==> config.mk <==
export PLATFORM = asap7
export DESIGN_NAME = game_rate_ctrl_flat
export DESIGN_NICKNAME = d
export VERILOG_FILES = /design/src/rtl/game_rate_if.sv /design/src/rtl/game_rate_ctrl.sv /design/src/flat_wrapper.sv
export SDC_FILE = /design/constraint.sdc
export NUM_CORES = 1
export LEC_CHECK = 0
export BUFFER_PORTS_ARGS = -buffer_cell BUFx2_ASAP7_75t_R
export CORE_MARGIN = 1.5
export CORE_UTILIZATION = 60
export CORNER = BC
export CTS_BUF_LIST = BUFx2_ASAP7_75t_R
export DETAILED_ROUTE_END_ITERATION = 10
export GPL_ROUTABILITY_DRIVEN = 0
export PLACE_DENSITY_LB_ADDON = 0.2
export SYNTH_ARGS = -nofsm -noshare
export SYNTH_HDL_FRONTEND = slang
export SYNTH_SLANG_ARGS = --single-unit
==> constraint.sdc <==
# times in ps, capacitances in fF
create_clock -name clk -period 311 [get_ports clk]
set_clock_uncertainty 10 [all_clocks]
set_input_delay 15.55 -clock clk [delete_from_list [all_inputs] [get_ports clk]]
set_output_delay 15.55 -clock clk [all_outputs]
set_load 2 [all_outputs]
==> src/rtl/game_rate_if.sv <==
// Handshake bundle between the rate controller and its neighbours: buttons,
// score pulses and the returned game clock in; rate select and strobes out.
interface game_rate_if;
  logic       btn_up;
  logic       btn_down;
  logic       score_tick;
  logic       clk_game;
  logic [1:0] clk_rate;
  logic       rate_pending;
  logic       game_step;

  modport master (
    output btn_up, btn_down, score_tick, clk_game,
    input  clk_rate, rate_pending, game_step
  );

  modport slave (
    input  btn_up, btn_down, score_tick, clk_game,
    output clk_rate, rate_pending, game_step
  );
endinterface

==> src/rtl/game_rate_ctrl.sv <==
// Game rate controller: debounced speed buttons set a target rate that is
// applied to the divider only on a clk_game rising edge. Score-driven
// auto-speedup is built only when GAME_RATE_AUTO_SPEEDUP_EN is defined.
module game_rate_ctrl #(
  parameter int DEBOUNCE_CYCLES = 1000000,
  parameter int SCORE_PER_LEVEL = 16,
  parameter int CNT_W           = 20
) (
  input  logic      clk,
  input  logic      rst_n,
  game_rate_if.slave bus
);

  localparam int NB = 2;  // bit 0 = up, bit 1 = down

  typedef enum logic {IDLE, PENDING} state_t;

  logic [NB-1:0]            btn_s1, btn_s2, lvl, lvl_d, evt;
  logic [NB-1:0][CNT_W-1:0] cnt;
  logic                     up_evt, down_evt, lvl_evt;
  logic                     g_s1, g_s2, g_prev, game_edge, game_step;
  logic [1:0]               target, target_nxt, clk_rate, clk_rate_nxt;
  logic                     rate_pending, load;
  int                       sum;
  state_t                   state, state_nxt;

  always_ff @(posedge clk or negedge rst_n) begin
    if (!rst_n) begin
      btn_s1 <= '0;
      btn_s2 <= '0;
    end else begin
      btn_s1 <= {bus.btn_down, bus.btn_up};
      btn_s2 <= btn_s1;
    end
  end

  // A level is accepted only after DEBOUNCE_CYCLES consecutive mismatching cycles.
  always_ff @(posedge clk or negedge rst_n) begin
    if (!rst_n) begin
      cnt   <= '0;
      lvl   <= '0;
      lvl_d <= '0;
    end else begin
      lvl_d <= lvl;
      for (int b = 0; b < NB; b++) begin
        if (btn_s2[b] == lvl[b]) begin
          cnt[b] <= '0;
        end else if (cnt[b] == CNT_W'(DEBOUNCE_CYCLES - 1)) begin
          lvl[b] <= btn_s2[b];
          cnt[b] <= '0;
        end else begin
          cnt[b] <= cnt[b] + 1'b1;
        end
      end
    end
  end

  assign evt      = lvl & ~lvl_d;
  assign up_evt   = evt[0];
  assign down_evt = evt[1];

`ifdef GAME_RATE_AUTO_SPEEDUP_EN
  localparam int SC_W = (SCORE_PER_LEVEL > 1) ? $clog2(SCORE_PER_LEVEL) : 1;
  logic [SC_W-1:0] score_cnt;
  logic            score_wrap;

  assign score_wrap = (score_cnt == SC_W'(SCORE_PER_LEVEL - 1));
  assign lvl_evt    = bus.score_tick & score_wrap;

  always_ff @(posedge clk or negedge rst_n) begin
    if (!rst_n)              score_cnt <= '0;
    else if (bus.score_tick) score_cnt <= score_wrap ? '0 : score_cnt + 1'b1;
  end
`else
  logic unused_score_tick;
  assign unused_score_tick = bus.score_tick;
  assign lvl_evt           = 1'b0;
`endif

  always_comb begin
    sum = int'(target) + int'(up_evt) + int'(lvl_evt) - int'(down_evt);
    if (sum < 0)      target_nxt = 2'd0;
    else if (sum > 3) target_nxt = 2'd3;
    else              target_nxt = 2'(sum);
  end

  // game_edge is registered so the strobe lands a fixed 4 clk after clk_game rises.
  always_ff @(posedge clk or negedge rst_n) begin
    if (!rst_n) begin
      g_s1      <= 1'b0;
      g_s2      <= 1'b0;
      g_prev    <= 1'b0;
      game_edge <= 1'b0;
      game_step <= 1'b0;
    end else begin
      g_s1      <= bus.clk_game;
      g_s2      <= g_s1;
      g_prev    <= g_s2;
      game_edge <= g_s2 & ~g_prev;
      game_step <= game_edge;
    end
  end

  always_ff @(posedge clk or negedge rst_n) begin
    if (!rst_n) state <= IDLE;
    else        state <= state_nxt;
  end

  always_comb begin
    state_nxt = state;
    case (state)
      IDLE:    if (target != clk_rate) state_nxt = PENDING;
      PENDING: if (target == clk_rate || game_edge) state_nxt = IDLE;
      default: state_nxt = IDLE;
    endcase
  end

  always_comb begin
    load         = (state == PENDING) && (target != clk_rate) && game_edge;
    clk_rate_nxt = load ? target : clk_rate;
  end

  // rate_pending tracks the post-update mismatch so it is clear right after a load.
  always_ff @(posedge clk or negedge rst_n) begin
    if (!rst_n) begin
      target       <= 2'd0;
      clk_rate     <= 2'd0;
      rate_pending <= 1'b0;
    end else begin
      target       <= target_nxt;
      clk_rate     <= clk_rate_nxt;
      rate_pending <= (target_nxt != clk_rate_nxt);
    end
  end

  assign bus.clk_rate     = clk_rate;
  assign bus.rate_pending = rate_pending;
  assign bus.game_step    = game_step;

endmodule
==> src/flat_wrapper.sv <==
// flat-port wrapper written by rule: the top's interface ports become plain ports
module game_rate_ctrl_flat 
#(
  parameter int DEBOUNCE_CYCLES = 1000000,
  parameter int SCORE_PER_LEVEL = 16,
  parameter int CNT_W           = 20
)
  (clk, rst_n, bus_btn_up, bus_btn_down, bus_score_tick, bus_clk_game, bus_clk_rate, bus_rate_pending, bus_game_step);
  game_rate_if bus_i ();
  input  logic clk;
  input  logic rst_n;
  input wire logic [$bits(bus_i.btn_up)-1:0] bus_btn_up;
  input wire logic [$bits(bus_i.btn_down)-1:0] bus_btn_down;
  input wire logic [$bits(bus_i.score_tick)-1:0] bus_score_tick;
  input wire logic [$bits(bus_i.clk_game)-1:0] bus_clk_game;
  output wire logic [$bits(bus_i.clk_rate)-1:0] bus_clk_rate;
  output wire logic [$bits(bus_i.rate_pending)-1:0] bus_rate_pending;
  output wire logic [$bits(bus_i.game_step)-1:0] bus_game_step;
  assign bus_i.btn_up = bus_btn_up;
  assign bus_i.btn_down = bus_btn_down;
  assign bus_i.score_tick = bus_score_tick;
  assign bus_i.clk_game = bus_clk_game;
  assign bus_clk_rate = bus_i.clk_rate;
  assign bus_rate_pending = bus_i.rate_pending;
  assign bus_game_step = bus_i.game_step;
  game_rate_ctrl #(.DEBOUNCE_CYCLES(DEBOUNCE_CYCLES), .SCORE_PER_LEVEL(SCORE_PER_LEVEL), .CNT_W(CNT_W)) u_core (.clk(clk), .rst_n(rst_n), .bus(bus_i));
endmodule
======== Word-level counts from Yosys, hierarchy flattened ========
Index checks and enable logic that the tools add are counted.
storage, ports and cells
  bits in registers ....................... 59
  logic and storage cells ................. 51
operators by class
  add/subtract/negate cells ............... 4
  order comparisons ....................... 2
  equal/unequal tests ..................... 7
  mux-type cells .......................... 10
  bitwise operators ....................... 7
  reduce and logical (&&, ||, !) cells .... 5
operators by type and width
  kind                                                             number
  two-way mux 20 bit                                               4
  adder 20 x 1 -> 20 bit (second input constant)                   2
  equality test 20 bit (second input constant)                     2
  greater-than comparator 32 x 3 -> 1 bit (second input constant)  1
  less-than comparator 32 x 1 -> 1 bit (second input constant)     1
  subtractor 32 x 2 -> 32 bit                                      1
  two-way mux 2 bit                                                3
  != test 2 bit                                                    2
  inverter 1 bit                                                   4
  AND reduction 2 bit                                              2
  adder 2 x 1 -> 3 bit                                             1
  AND 2 bit                                                        1
  equality test 1 bit                                              2
  equality test 2 bit                                              1
  logical AND 1 bit                                                2
  two-way mux 1 bit                                                2
  inverter 2 bit                                                   1
  one-hot mux 1 bit (2 select lines)                               1
  AND 1 bit                                                        1
  logical OR 1 bit                                                 1

======== Logic depth before layout (Yosys ltp) ========
Gate-level depths: netlist of the first run.
  depth in word-level cells ............... 8
  depth in mapped cells ................... 6
  mapped depth without buffers ............ 5

======== Worst setup path after synthesis of the first run ========
OpenSTA, ideal clock, no wires.
  kind .................................... register to register
  start point ............................. reg u_core.cnt[0] in the netlist's numbering
  end point ............................... reg u_core.cnt[16] in the netlist's numbering
  library setup time ...................... 14.6 ps
  arrival time ............................ 216.6 ps
  required time ........................... 286.4 ps
  path slack .............................. 69.7 ps
  stages on the path, launching flop included .. 7
  buffers on the path ..................... 1
  path through ............................ DFFASRHQNx1 OR4x1 BUFx3 OR4x1 OR4x1 XOR2x2 AND2x2
on the way
  longest elaborated chain between the ends .. 3
ends and longest elaborated chain
  item                                                            line                                        text
  start, declared                                                 game_rate_ctrl.sv:19                        logic [NB-1:0][CNT_W-1:0] cnt;
  start signal, assigned by index                                 game_rate_ctrl.sv:52                        cnt[b] <= cnt[b] + 1'b1;
  adder 20 x 1 -> 20 bit or equality test 20 bit (tied branches)  game_rate_ctrl.sv:52, game_rate_ctrl.sv:48
  two-way mux 20 bit *                                            game_rate_ctrl.sv:48                        end else if (cnt[b] == CNT_W'(DEBOUNCE_CYCLES - 1)) begin
  two-way mux 20 bit *                                            game_rate_ctrl.sv:46                        if (btn_s2[b] == lvl[b]) begin
Every way passes the cells marked *; elsewhere a longest branch is shown, timed or not.
A chain may end at the register's enable or synchronous reset.

======== Worst setup path in the final report of the first run ========
  start point ............................. reg u_core.cnt[20] in the netlist's numbering
  end point ............................... reg u_core.cnt[39] in the netlist's numbering
Same word-level chain as after synthesis.

==> flow_summary.json, run 1 <==
{
  "rsz0062_at_grt": "no",
  "cp_data_required_time_ps": 333,
  "post-cts-setup-buffer-count": 0,
  "num_vias": 2534,
  "timing.hold.ws_ps": 6.138,
  "routed_wl_um": 576,
  "num-nets-final": 345,
  "root_buffer": "BUFx2",
  "period_minus_slack_ps": 259.5,
  "p_leak_uw": 0.01967,
  "netlist_instances": 256,
  "drv_slew": 0,
  "cts_buffers": 9,
  "grt_pass1_vias": 2308,
  "synthTopCellsByCount": "59 x DFFASRHQNx1, 29 x INVx1, 29 x NAND2x1",
  "post-dp-hpwl_um": 387.7,
  "pwr_density_cell_nw_per_um2": 7858,
  "clock_latency_ps": 45,
  "dieArea_um2": 124.9,
  "synth_ff_type": "DFFASRHQNx1",
  "fillers": 315,
  "cts.sinks": 59,
  "syn_avg_cell_area_um2": 0.1567,
  "die_w_um": 11.18,
  "drv_cap": 0,
  "yosysWarnings": 1,
  "core_um2": 63.85,
  "wl_m4_um": 47,
  "timing.fmax_ghz": 3.854,
  "route.detailed.drc": 0,
  "crit_path_max_fanout": 11,
  "synth_top_area_frac": 0.5576,
  "synth_area_um2": 40.11,
  "tritoncts": "built",
  "clockBufferDepth": 2,
  "tightest_slew_ps": 181.0,
  "yosysMostFrequentCell": "DFFASRHQNx1",
  "synth_seq_cells": 59,
  "start_kind": "flip-flop",
  "yosysTopAreaCell": "DFFASRHQNx1",
  "finalHoldViolations": 0,
  "drive_gt1_frac": 0.2413,
  "ys_types": 26,
  "dp_slack_ps": 56.40,
  "ir_drop_v": 0.001915,
  "wl_m3_um": 309,
  "vias_per_cell": 6.303,
  "port_buffers": 8,
  "ys_seq_area_frac": 0.5576,
  "drt_iter0_drc": 61,
  "setup_viol": 0,
  "firstDrtPassIters": 4,
  "setup_tns_ps": 0,
  "wl_per_cell_um": 1.433,
  "synthTopCellsByArea": "DFFASRHQNx1 56%, NAND2x1 6.3%, AND3x1 5.9%, OR3x1 5.0%, OR4x1 4.3%",
  "start_util": 0.6282,
  "cts_htree_levels": 3,
  "grt_overflow_total": 0,
  "cts_resized": 0,
  "grt_pass1_wl_um": 994,
  "outcome": "completed",
  "worstSetupEndpointType": "flip-flop",
  "relSlewSlack": 0.4345,
  "drtAntennaViolNets": 0,
  "dp_cells": 373,
  "arrival_ps": 281,
  "crit_type": "reg2reg",
  "ctsHoldBuffers": 13,
  "areaGrowthSynthToFinish_pct": 15.74,
  "grt_max_degree": 60,
  "fin_crit_sh": 0.8343,
  "grt_util_all_layers": 0.06082,
  "fin_cells": 402,
  "die_y_um": 11.18,
  "postSynth.asyncResetShare": 1.000,
  "fin_ws_ps": 51.54,
  "m2_length_um": 206,
  "diodes": 0,
  "cts.clk_slew.worst_paths_ps": 24,
  "rows": 29,
  "reg2reg_depth": 5,
  "pin_count": 10,
  "worstHoldPathType": "in2async"
}
-- worst max-delay path: stages, from the launching register on --
cell	delay, ps
DFFASRHQNx1	56
OR5x1	51
OR4x1	56
OR3x1	33
XOR2x2	26
AND2x2	14
-- cell type report --
type	instances	area, um^2	share of cell area
tap	58	1.691	0.03643
clock buffer	10	0.7290	0.01570
multi-input combinational	159	15.76	0.3395
sequential	59	22.37	0.4818
clock inverter	6	0.4082	0.008794
timing repair buffer	22	1.618	0.03486
inverter	29	1.268	0.02732
tie	59	2.581	0.05559
-- path summary, 6_finish.rpt --
| kind | start | to | slack (ps) |
|---|---|---|---|
| worst max-delay path | u_core.cnt[20] | u_core.cnt[39] | 52 |
| worst min-delay path | rst_n | u_core.btn_s1[1] | 6 |
| worst max register to register | u_core.cnt[20] | u_core.cnt[39] | 52 |
| worst min register to register | u_core.btn_s1[0] | u_core.btn_s2[0] | 20 |
| max in group asynchronous | rst_n | u_core.cnt[25] | 249 |
| min in group clk | bus_btn_down | u_core.btn_s1[1] | 7 |
-- registers in the layout (all words and copies together) (netlist names) --
register,count
u_core.btn_s1,2
u_core.btn_s2,2
u_core.bus.clk_rate,2
u_core.bus.game_step,1
u_core.bus.rate_pending,1
u_core.cnt,40
u_core.g_prev,1
u_core.g_s1,1
u_core.g_s2,1
u_core.game_edge,1
u_core.lvl,2
u_core.lvl_d,2
u_core.state,1
u_core.target,2
-- cell families (layout without fill, tap and decap cells) --
family	count (synthesis)	after routing	share of synthesized area
flops	59	59	0.5576
buf+inv	37	67	0.04835
xor+xnor	10	10	0.03999
compound gates	25	25	0.07306
other cells	1	59	0.001091
simple gates	124	124	0.2799
-- cell usage in the layout (no fill, tap or decap) --
| cell | count |
|---|---|
| BUFx3 | 1 |
| AO21x1 | 1 |
| NAND2x1 | 29 |
| AND3x2 | 2 |
| NAND3x1 | 1 |
| NOR2x1 | 1 |
| OAI21x1 | 9 |
| TIEHIx1 | 59 |
| INVx2 | 4 |
| OR5x1 | 1 |
| OR3x1 | 23 |
| INVx1 | 29 |
| OA21x2 | 4 |
| DFFASRHQNx1 | 59 |
| INVx3 | 1 |
| OR2x2 | 12 |
| XOR2x2 | 8 |
| AOI22x1 | 1 |
| AOI21x1 | 2 |
| BUFx2 | 31 |
| XNOR2x2 | 2 |
| OA211x2 | 6 |
| AOI211x1 | 1 |
| AO22x1 | 1 |
| OR4x1 | 17 |
| INVx5 | 1 |
| AND2x2 | 11 |
| AND3x1 | 27 |
-- per-stage QoR --
stage | area [um^2] | total power, uW | utilization
floorplan | 42.65 | 199.2 | -
global placement | 44.34 | 206.8 | 0.6945
detailed placement | 44.34 | 207.0 | 0.6945
CTS | 46.42 | 364.5 | 0.7271
global route | 46.42 | 374.8 | 0.7271
finish | 46.42 | 364.8 | 0.7271
-- power by group --
part | total (uW) | internal (uW) | leakage, uW | switching, uW
sequential | 176 | 172 | 0.00607 | 4.32
combinational | 29.3 | 10.2 | 0.0129 | 19.1
clock | 160 | 50.8 | 0.000696 | 109
total | 365 | 233 | 0.0197 | 132
-- per-layer routing --
metal / share of wire / vias up / GRT usage
M1: - / 964 / -
M6: 0 / 0 / 0
M5: 0.024 / 0 / 0.02200
M3: 0.54 / 141 / 0.1294
M7: 0 / - / 0
M4: 0.082 / 19 / 0.01679
M2: 0.36 / 1410 / 0.1279
Note: power is estimated with default switching activity, not from simulation.
==> run 2: changes to the inputs <==
==> constraint.sdc (replaced) <==
# times in ps, capacitances in fF
create_clock -name clk -period 265 [get_ports clk]
set_clock_uncertainty 10 [all_clocks]
set_input_delay 13.25 -clock clk [delete_from_list [all_inputs] [get_ports clk]]
set_output_delay 13.25 -clock clk [all_outputs]
set_load 2 [all_outputs]
==> run 2 against run 1 <==
  * Utilization increased by 0.66 points
  * Fmax increased by 5.2%
  * Clock power increased by 17%
  * Sequential power increased by 17%
  * Largest cell class unchanged
  * Critical path type unchanged
  * Sequential share of layout area decreased by 0.43 points
  * Non-clock buffer count increased by 5
  * Global-route usage increased by 0.35 points
==> flow_summary.json, run 2 (synthesis gave the netlist of run 1 again) <==
{
  "outcome": "completed",
  "cts_htree_levels": 3,
  "worstHoldPathType": "in2reg",
  "pwr_density_cell_nw_per_um2": 9202,
  "finalHoldViolations": 0,
  "grt_max_degree": 60,
  "routed_wl_um": 605,
  "seqCellArea_um2": 22.37,
  "finalInstanceArea_um2": 46.85,
  "post-dp-hpwl_um": 398,
  "drv_cap": 0,
  "place_area_um2": 44.60,
  "layout_common_cells": "59 x DFFASRHQNx1, 59 x TIEHIx1, 34 x BUFx2",
  "cts.clk_slew.worst_paths_ps": 23,
  "wl_m4_um": 50,
  "vias_per_cell": 6.339,
  "route.detailed.drc": 0,
  "utilization": 0.7337,
  "post-cts-setup-buffer-count": 0,
  "cts_buffers": 9,
  "fillers": 318,
  "p_leak_uw": 0.02009,
  "start_util": 0.6282,
  "multi_input_area_um2": 15.76,
  "tritoncts": "built",
  "largest_reg_flops": 40,
  "cp_data_required_time_ps": 287,
  "timing.fmax_ghz": 4.054,
  "clockBufferDepth": 2,
  "routed.top_layer": "M5",
  "dieArea_um2": 124.9,
  "grt_util_all_layers": 0.06435,
  "drt_iter0_drc": 99,
  "m2_length_um": 215,
  "num_vias": 2580,
  "drv_slew": 0,
  "grt_pass1_wl_um": 1048,
  "root_buffer": "BUFx2",
  "ir_drop_v": 0.002318,
  "fin_crit_sh": 0.9309,
  "largest_register": "u_core.cnt",
  "drtAntennaViolNets": 0,
  "wl_m3_um": 323,
  "rows": 29,
  "min_from": "bus_clk_game",
  "diodes": 0,
  "cts.sinks": 59,
  "setup_tns_ps": 0,
  "core_um2": 63.85,
  "worstSetupEndpointType": "flip-flop",
  "pin_count": 10,
  "num-nets-final": 350,
  "timing.hold.ws_ps": 2.683,
  "crit_path_max_fanout": 9,
  "clock_latency_ps": 45,
  "arrival_ps": 269,
  "grt_overflow_total": 0,
  "drive_gt1_frac": 0.2521,
  "critPathLaunch": "u_core.cnt[1]",
  "wl_per_cell_um": 1.486,
  "die_y_um": 11.18,
  "start_kind": "flip-flop",
  "areaGrowthSynthToFinish_pct": 16.79,
  "period_minus_slack_ps": 246.7,
  "rsz0062_at_grt": "no",
  "grt_pass1_vias": 2420,
  "reg2reg_from": "u_core.cnt[1]",
  "relSlewSlack": 0.4024,
  "port_buffers": 8,
  "fin_cells": 407,
  "setup_viol": 0,
  "firstDrtPassIters": 4,
  "crit_type": "reg2reg",
  "tightest_slew_ps": 191.2,
  "die_w_um": 11.18,
  "dp_cells": 376
}
[run 2: final cells by class]
type / instances / share of cell area
clock buffers: 11 / 0.01712
clock inverters: 5 / 0.007470
inverters: 29 / 0.02708
multi-input cells: 159 / 0.3364
flip-flops and latches: 59 / 0.4774
well taps: 58 / 0.03610
tie cells: 59 / 0.05509
repair buffers: 27 / 0.04326
[run 2: what timing repair did]
item | CTS | global route
endpoints found under the hold margin | 29 | 6
resized for setup | 0 | 0
hold buffers | 13 | 2
[run 2: stage by stage]
step                worst slack, ps  power, uW
floorplan                     23.72      233.8
detailed placement            22.99      244.2
global placement              24.89      243.9
finish                        18.31      431.1
global route                  13.63      447.0
CTS                           20.68      430.5
[run 2: path summary, 6_finish.rpt]
path | slack [ps] | cells after the start | end
setup / recovery | 18 | 6 | u_core.cnt[14]
hold / removal | 3 | 5 | u_core.g_s1
setup reg to reg | 18 | 6 | u_core.cnt[14]
hold reg to reg | 22 | 1 | u_core.btn_s2[0]
max in group asynchronous | 188 | 3 | u_core.cnt[1]
min in group asynchronous | 14 | 3 | u_core.btn_s2[1]
[run 2: worst max-delay path, cell delays in order, from the launching register on]
cell and delay [ps]:
DFFASRHQNx1 54, OR4x1 49, OR4x1 35, BUFx3 19, OR4x1 35, NAND2x1 10
OA211x2 21
[run 2: metal layers]
layer	track usage	up-vias
M2	0.1335	1442
M5	0.02867	0
M6	0	0
M1	-	974
M3	0.1346	145
M7	0	-
M4	0.01743	19
[run 2: power breakdown]
| part | total (uW) | switching [uW] | internal, uW |
|---|---|---|---|
| Clock | 188 | 125 | 62.7 |
| Sequential | 206 | 4.19 | 201 |
| Combinational | 37.4 | 23.9 | 13.4 |
| Total | 431 | 153 | 278 |
